### src/rtl/prng_pkg.sv
// rtl/prng_pkg.sv - shared LFSR tap table and step function for the PRNG source
package prng_pkg;

  localparam int MIN_WIDTH = 3;
  localparam int MAX_WIDTH = 32;

  // Mask with the single bit for tap position n (1-indexed, as in tap tables).
  function automatic logic [31:0] tap_bit(input int n);
    return 32'(1) << (n - 1);
  endfunction

  // Maximal-length Fibonacci tap mask for widths 3..32.
  // Taps are listed 1-indexed, so width 8 uses bits 7,5,4,3.
  function automatic logic [31:0] lfsr_taps(input int width);
    logic [31:0] m;
    m = '0;
    case (width)
      3:  m = tap_bit(3)  | tap_bit(2);
      4:  m = tap_bit(4)  | tap_bit(3);
      5:  m = tap_bit(5)  | tap_bit(3);
      6:  m = tap_bit(6)  | tap_bit(5);
      7:  m = tap_bit(7)  | tap_bit(6);
      8:  m = tap_bit(8)  | tap_bit(6)  | tap_bit(5)  | tap_bit(4);
      9:  m = tap_bit(9)  | tap_bit(5);
      10: m = tap_bit(10) | tap_bit(7);
      11: m = tap_bit(11) | tap_bit(9);
      12: m = tap_bit(12) | tap_bit(6)  | tap_bit(4)  | tap_bit(1);
      13: m = tap_bit(13) | tap_bit(4)  | tap_bit(3)  | tap_bit(1);
      14: m = tap_bit(14) | tap_bit(5)  | tap_bit(3)  | tap_bit(1);
      15: m = tap_bit(15) | tap_bit(14);
      16: m = tap_bit(16) | tap_bit(15) | tap_bit(13) | tap_bit(4);
      17: m = tap_bit(17) | tap_bit(14);
      18: m = tap_bit(18) | tap_bit(11);
      19: m = tap_bit(19) | tap_bit(6)  | tap_bit(2)  | tap_bit(1);
      20: m = tap_bit(20) | tap_bit(17);
      21: m = tap_bit(21) | tap_bit(19);
      22: m = tap_bit(22) | tap_bit(21);
      23: m = tap_bit(23) | tap_bit(18);
      24: m = tap_bit(24) | tap_bit(23) | tap_bit(22) | tap_bit(17);
      25: m = tap_bit(25) | tap_bit(22);
      26: m = tap_bit(26) | tap_bit(6)  | tap_bit(2)  | tap_bit(1);
      27: m = tap_bit(27) | tap_bit(5)  | tap_bit(2)  | tap_bit(1);
      28: m = tap_bit(28) | tap_bit(25);
      29: m = tap_bit(29) | tap_bit(27);
      30: m = tap_bit(30) | tap_bit(6)  | tap_bit(4)  | tap_bit(1);
      31: m = tap_bit(31) | tap_bit(28);
      32: m = tap_bit(32) | tap_bit(22) | tap_bit(2)  | tap_bit(1);
      default: m = '0;
    endcase
    return m;
  endfunction

  // One left-shifting Fibonacci step; callers truncate to their own width.
  // Bits above the active width are zero in the state and the mask, so the
  // feedback parity only sees real taps.
  function automatic logic [31:0] lfsr_step(input logic [31:0] state, input logic [31:0] taps);
    return {state[30:0], ^(state & taps)};
  endfunction

endpackage

### src/rtl/prng_lfsr.sv
// rtl/prng_lfsr.sv - LFSR register with seed load, advance enable and value exclusion
module prng_lfsr
  import prng_pkg::*;
#(
  parameter int           W       = 8,
  parameter logic [W-1:0] SEED    = W'(63),
  parameter logic [W-1:0] EXCLUDE = W'(128)
) (
  input  logic         clk,
  input  logic         reset,
  input  logic         advance,
  output logic [W-1:0] state
);

  localparam logic [31:0] TAPS = lfsr_taps(W);

  function automatic logic [W-1:0] step_w(input logic [W-1:0] s);
    return W'(lfsr_step(32'(s), TAPS));
  endfunction

  // A seed equal to the excluded value must never be shown, so start one step on.
  localparam logic [W-1:0] INIT = (SEED == EXCLUDE) ? step_w(SEED) : SEED;

  if (SEED == '0) begin : g_bad_seed
    $error("prng_lfsr: SEED must be nonzero");
  end

  logic [W-1:0] one_step;
  logic [W-1:0] two_step;
  logic [W-1:0] next_state;

  // Successor with the excluded value skipped by taking a second step.
  always_comb begin
    one_step   = step_w(state);
    two_step   = step_w(one_step);
    next_state = (one_step == EXCLUDE) ? two_step : one_step;
  end

  // State register: reload the start value on reset, advance only when asked.
  always_ff @(posedge clk) begin
    if (reset) begin
      state <= INIT;
    end else if (advance) begin
      state <= next_state;
    end
  end

endmodule

### src/rtl/prng_wrapper.sv
// rtl/prng_wrapper.sv - stream source emitting one LFSR value per transfer
module prng_wrapper
  import prng_pkg::*;
#(
  parameter int                     OUTPUT_SIZE = 8,
  parameter logic [OUTPUT_SIZE-1:0] EXCLUDE     = OUTPUT_SIZE'(128),
  parameter logic [OUTPUT_SIZE-1:0] SEED        = OUTPUT_SIZE'(63)
) (
  input  logic                   clk,
  input  logic                   reset,
  output logic                   out_tvalid,
  input  logic                   out_tready,
  output logic [OUTPUT_SIZE-1:0] out_tdata,
  output logic                   out_tlast
);

  if (OUTPUT_SIZE < MIN_WIDTH || OUTPUT_SIZE > MAX_WIDTH) begin : g_bad_width
    $error("prng_wrapper: OUTPUT_SIZE must be within 3..32");
  end

  logic valid;
  logic handshake;

  assign handshake  = valid & out_tready;
  assign out_tvalid = valid;
  assign out_tlast  = 1'b0;

  // Source is never empty: valid rises on the first edge out of reset and stays.
  always_ff @(posedge clk) begin
    if (reset) begin
      valid <= 1'b0;
    end else begin
      valid <= 1'b1;
    end
  end

  prng_lfsr #(
    .W       (OUTPUT_SIZE),
    .SEED    (SEED),
    .EXCLUDE (EXCLUDE)
  ) u_lfsr (
    .clk     (clk),
    .reset   (reset),
    .advance (handshake),
    .state   (out_tdata)
  );

endmodule

### config.mk
export PLATFORM = ihp-sg13g2
export DESIGN_NAME = prng_wrapper
export DESIGN_NICKNAME = d
export VERILOG_FILES = /design/src/rtl/prng_pkg.sv /design/src/rtl/prng_lfsr.sv /design/src/rtl/prng_wrapper.sv
export SDC_FILE = /design/constraint.sdc
export NUM_CORES = 1
export LEC_CHECK = 0
export ABC_AREA = 1
export BUFFER_PORTS_ARGS = -buffer_cell sg13g2_buf_2
export CORE_AREA = 20 20 83 86
export CTS_CLUSTER_SIZE = 5
export DETAILED_ROUTE_END_ITERATION = 10
export DIE_AREA = 0 0 103 106
export MAX_ROUTING_LAYER = Metal4
export PLACE_DENSITY = 0.47
export SYNTH_ARGS = -nofsm -noshare
export SYNTH_HDL_FRONTEND = slang
export SYNTH_SLANG_ARGS = --single-unit
### constraint.sdc
create_clock -name clk -period 0.9 [get_ports clk]
set_clock_uncertainty 0.05 [all_clocks]
set_input_delay 0.045 -clock clk [delete_from_list [all_inputs] [get_ports clk]]
set_output_delay 0.045 -clock clk [all_outputs]
set_load 0.02 [all_outputs]
==> impl_metrics.yaml, run 1 <==
route:
  detailroute.wirelength.metal3_um: 596
  detailedRoute.firstPassIterationCount: 4
  antenna_left: 0
  avgRoutedWirePerCell_um: 19.5
  metal2_length_um: 898
  drc_errors_left: 0
  viasPerCell: 4.87
  wl_um: 1500
  routed.top_layer: "Metal4"
  dr_total_vias: 375
  wl_metal4_um: 5
  dr.first_iter.drc_count: 38
floorplan:
  placement_rows: 16
  start_util: 0.230
  dieArea_mm2: 0.0109
  floorplan.io_pins: 13
  well_tap_count: 0
  die_h_um: 106
  fp.dieW_um: 103
  coreArea_mm2: 0.00377
sta:
  post-route-period-util: 0.935
  min_period_ps: 841
  hold_viol_final: 0
  tightest_slew_ps: 125
  slew_violations: 0
  max_clock_freq_mhz: 1190
  fin_worst_hold_slack_ps: 9.59
  totalNegativeSetupSlack_ps: 0
  grt_setup_unrepaired: "false"
  setup_violations: 0
  post-route-worst-setup-slack_ps: 58.9
  fanout_violations: 0
  slew_headroom: 0.950
clock_network:
  clock_latency_ps: 160
  tritoncts_num_sinks: 9
  cts_hold_buffers: 0
  tritoncts_clock_tree: "built"
  cts-root-buf: "sg13g2_buf_2"
  cts-buffers-inserted: 3
  cts_htree_levels: 1
  clk_pin_slew_worst_paths_ps: 60
  clock_tree.buffer_depth: 2
yosys:
  synth_area_um2: 869
  post_synth_inst_count: 58
  yosys_most_used_dff: "sg13g2_dfrbpq_1"
  yosys-top-cells-area: "sg13g2_dfrbpq_1 (51%), sg13g2_o21ai_1 (8.4%), sg13g2_buf_1 (5.8%)"
  seq_area_frac_synth: 0.507
  synth.top_cell.area_share: 0.507
  ff_latch_count_synth: 9
  post_synth_most_frequent_cells: "sg13g2_dfrbpq_1 (9), sg13g2_o21ai_1 (8), sg13g2_buf_1 (7), sg13g2_nand2_1 (6), sg13g2_a21oi_1 (5)"
  synth_top_cell_by_area: "sg13g2_dfrbpq_1"
  synth.most_common_cell: "sg13g2_dfrbpq_1"
  synthDistinctLibCells: 18
  ys_warn_count: 1
  synth_area_per_cell_um2: 15.0
setup_path:
  cpMaxStageDelayCell: "sg13g2_dfrbpq_1"
  start_kind: "flop"
  critical_path.most_common_cell: "sg13g2_nand2_1"
  arr_time_crit_path_ps: 830
  cp_cell_sequence: "xor2_1 -> nand2_1 -> nand2_1 -> nand2_1 -> nand2_1 -> nand3_1"
  cp_data_required_time_ps: 890
  crit_fanout: 5
  rrSetupSlack_ps: 60
  r2r_cells: 6
  crit_path_max_incr_delay_ps: 250
  critical_path.endpoint_type: "flop"
  setup.worst_path.class: "reg2reg"
cells_and_area:
  post-route-cell-area_mm2: 0.00103
  filler_cell_count: 273
  num_antenna_cells: 0
  area_delta_synth_final_pct: 19.0
  nNetsFinal: 81
  final_layout_size_suffix_gt1_frac: 0.247
placement:
  portBuffers: 11
  pre_cts_ws_ps: 52.2
  routabilityCongestion: 0.580
  dpl.hpwl_um: 1210
  dpl-instance-area_um2: 991
outcome:
  status: "finished clean"
global_route:
  number_of_antenna_violations_at_the_first_check_in_global_routing: 0
  grt_overflow_total: 0
  number_of_global_route_vias_before_repair: 401
  grt_start_max_net_pins: 8
  grt_first_pass_wirelength_um: 2520
  grt_util_all_layers: 0.0321
power_and_ir_drop:
  power.static_leakage_nw: 172
  vdd_ir_drop_max_mv: 3.23
  powerDensity_mw_per_mm2: 790
hold_path:
  worstHoldPathType: "in2reg"
  min_delay_path_depth: 2
run:
  max_cap_violations: 0
[final timing paths]
kind,startpoint,to
setup reg to reg,u_lfsr.state[4],u_lfsr.state[0]
hold / removal,reset,out_tvalid
setup / recovery,u_lfsr.state[4],u_lfsr.state[0]
hold reg to reg,u_lfsr.state[1],u_lfsr.state[1]
[power breakdown]
part           switching [mW]  internal, mW  total [mW]
Sequential             0.0164         0.540       0.556
Clock                  0.0920        0.0697       0.162
Combinational          0.0599        0.0390      0.0990
Total                   0.168         0.648       0.817
[flip-flops by register name (all words and copies together) (netlist names)]
register and count:
out_tvalid 1, u_lfsr.state 8
[area by class of cell]
cell class / count / area, um2 / share of cell area
Timing Repair Buffer: 14 / 122 / 0.118
Multi-Input combinational cell: 34 / 323 / 0.312
Clock buffer: 3 / 27.2 / 0.0263
Inverter: 6 / 39.9 / 0.0386
Tie cell: 10 / 72.6 / 0.0702
Sequential cell: 9 / 445 / 0.430
Clock inverter: 1 / 5.44 / 0.00526
[worst max-delay path: cells and delay by family, from the launching register on]
kind	cells	cell delay [ps]
simple gates	5	270
xor+xnor	1	160
flops	1	250
[metrics by stage]
step / std cells / total power [mW] / util
detailed placement: 72 / 0.660 / 0.263
global route: 77 / 0.862 / 0.274
finish: 77 / 0.817 / 0.274
floorplan: 66 / 0.629 / -
global placement: 72 / 0.659 / 0.263
CTS: 76 / 0.823 / 0.271
[cells by family (layout without fill, tap and decap cells)]
kind of cell | after synthesis | after routing | share of synthesized area
buffers and inverters | 13 | 24 | 0.104
AO/OA/AOI/OAI | 15 | 15 | 0.165
AND/OR/NAND/NOR | 15 | 15 | 0.140
flip-flops | 9 | 9 | 0.507
other | 2 | 10 | 0.0167
XOR/XNOR | 4 | 4 | 0.0668
[timing repair]
item,4_1_cts,5_1_grt
setup buffers,0,1
endpoints found under the hold margin,0,0
gates resized for setup,0,2
setup endpoints to repair,0,1
[placed cells by master (no fill, tap or decap), drive strengths merged]
cell and count:
xnor2 2, nand3 2, nor2 3, tielo 1
a21oi 5, nor3 2, nand2 7, dfrbpq 9
a21o 2, inv 7, nor2b 1, o21ai 8
xor2 2, buf 17, tiehi 9
[layer usage]
metal,global-route usage,vias to the layer above
Metal5,-,-
Metal3,0.0309,4
Metal2,0.0657,155
Metal1,-,216
Metal4,0,0
(Power assumes the default switching activity.)
==> run 2, diff against run 1 <==
- MAX_ROUTING_LAYER: Metal4 -> default
==> run 2 against run 1 <==
Compared with the run above:
- routed wire length grew 0.13%
- sequential share of layout area is the same
- core utilization is the same
- largest cell class unchanged
==> impl_metrics.yaml, run 2 (synthesis gave the netlist of run 1 again) <==
outcome:
  status: "finished clean"
cells_and_area:
  multi_input_area_um2: 323
  finish.cell_count_without_fillers: 77
  mostFrequentLayoutCell: "sg13g2_buf_2"
  final_layout_size_suffix_gt1_frac: 0.247
  area_delta_synth_final_pct: 19.0
  nNetsFinal: 81
  filler_cell_count: 273
  post-route-cell-area_mm2: 0.00103
  largest_register_ff_count: 8
  num_antenna_cells: 0
  largest_register: "u_lfsr.state"
  final-seq-area_um2: 445
  final_cell_mix: "sg13g2_buf_2 (14), sg13g2_tiehi (9), sg13g2_o21ai_1 (8)"
placement:
  dpl.hpwl_um: 1210
  dpl-instance-area_um2: 991
  pre_cts_ws_ps: 52.2
  dp.cells: 72
  portBuffers: 11
  routabilityCongestion: 0.473
sta:
  tightest_slew_ps: 128
  slew_violations: 0
  setup_violations: 0
  min_period_ps: 837
  fanout_violations: 0
  grt_setup_unrepaired: "false"
  totalNegativeSetupSlack_ps: 0
  post-route-period-util: 0.930
  hold_viol_final: 0
  max_clock_freq_mhz: 1200
  slew_headroom: 0.949
  post-route-worst-setup-slack_ps: 63.3
route:
  avgRoutedWirePerCell_um: 19.5
  detailedRoute.firstPassIterationCount: 4
  dr_total_vias: 375
  wl_um: 1500
  viasPerCell: 4.87
  antenna_left: 0
  dr.first_iter.drc_count: 26
  drc_errors_left: 0
clock_network:
  clk_pin_slew_worst_paths_ps: 60
  tritoncts_clock_tree: "built"
  clock_tree.buffer_depth: 2
  cts-root-buf: "sg13g2_buf_2"
  cts-buffers-inserted: 3
  clock_latency_ps: 160
  tritoncts_num_sinks: 9
  cts_htree_levels: 1
floorplan:
  floorplan.io_pins: 13
  die_h_um: 106
  fp.dieW_um: 103
  start_util: 0.230
  dieArea_mm2: 0.0109
  placement_rows: 16
  well_tap_count: 0
  coreArea_mm2: 0.00377
global_route:
  grt_util_all_layers: 0.0226
  grt_overflow_total: 0
  grt_first_pass_wirelength_um: 2480
  number_of_global_route_vias_before_repair: 393
  grt_start_max_net_pins: 8
  number_of_antenna_violations_at_the_first_check_in_global_routing: 0
hold_path:
  worstHoldPathType: "in2reg"
power_and_ir_drop:
  vdd_ir_drop_max_mv: 3.23
  power.static_leakage_nw: 172
  powerDensity_mw_per_mm2: 789
setup_path:
  start_kind: "flop"
  arr_time_crit_path_ps: 830
  setup.worst_path.class: "reg2reg"
  crit_fanout: 5
  cp_data_required_time_ps: 890
  critical_path.endpoint_type: "flop"
run:
  max_cap_violations: 0
[run 2: cell counts in the layout (fill, tap and decap cells not counted)]
Identical to the previous run, type by type.
[run 2: worst paths after layout]
| path | from | end | slack, ps | depth (start not counted) |
|---|---|---|---|---|
| min | reset | out_tvalid | 4 | 2 |
| max | u_lfsr.state[4] | u_lfsr.state[0] | 60 | 6 |
| max reg2reg | u_lfsr.state[4] | u_lfsr.state[0] | 60 | 6 |
| min reg2reg | u_lfsr.state[1] | u_lfsr.state[1] | 280 | 2 |
[run 2: metrics by stage]
step                      hold WS, ps  total power, mW  utilization
after global routing             8.91            0.861        0.274
after global placement            185            0.659        0.263
after floorplan                  65.7            0.629            -
after CTS                        9.81            0.823        0.271
final                            4.07            0.816        0.274
after detailed placement          186            0.660        0.263
[run 2: critical path, stage by stage, from the launching register on]
cell and delay, ps:
sg13g2_dfrbpq_1 240, sg13g2_xor2_1 160, sg13g2_nand2_1 70, sg13g2_nand2_1 40, sg13g2_nand2_1 50, sg13g2_nand2_1 40
sg13g2_nand3_1 70
[run 2: cell type report]
class | instances | share of cell area
clock buffers | 3 | 0.0263
inverters | 6 | 0.0386
multi-input cells | 34 | 0.312
flip-flops and latches | 9 | 0.430
clock inverters | 1 | 0.00526
repair buffers | 14 | 0.118
tie cells | 10 | 0.0702
[run 2: per-layer routing]
layer,routed length [um],global-route usage,up-vias,share of wire
Metal5,0,0,-,0
Metal4,2,0,0,0.0013
Metal1,-,-,215,-
Metal3,601,0.0313,2,0.40
Metal2,898,0.0644,158,0.60
[run 2: where the power goes]
part | switching, mW | internal (mW)
Clock | 0.0913 | 0.0697
Combinational | 0.0598 | 0.0391
Sequential | 0.0162 | 0.540
Total | 0.167 | 0.648
[run 2: what timing repair did]
action | CTS | global route
gates resized for setup | 0 | 2
endpoints found under the hold margin | 0 | 0
hold buffers | 0 | 0
setup buffers | 0 | 1
endpoints found under the setup margin | 0 | 1
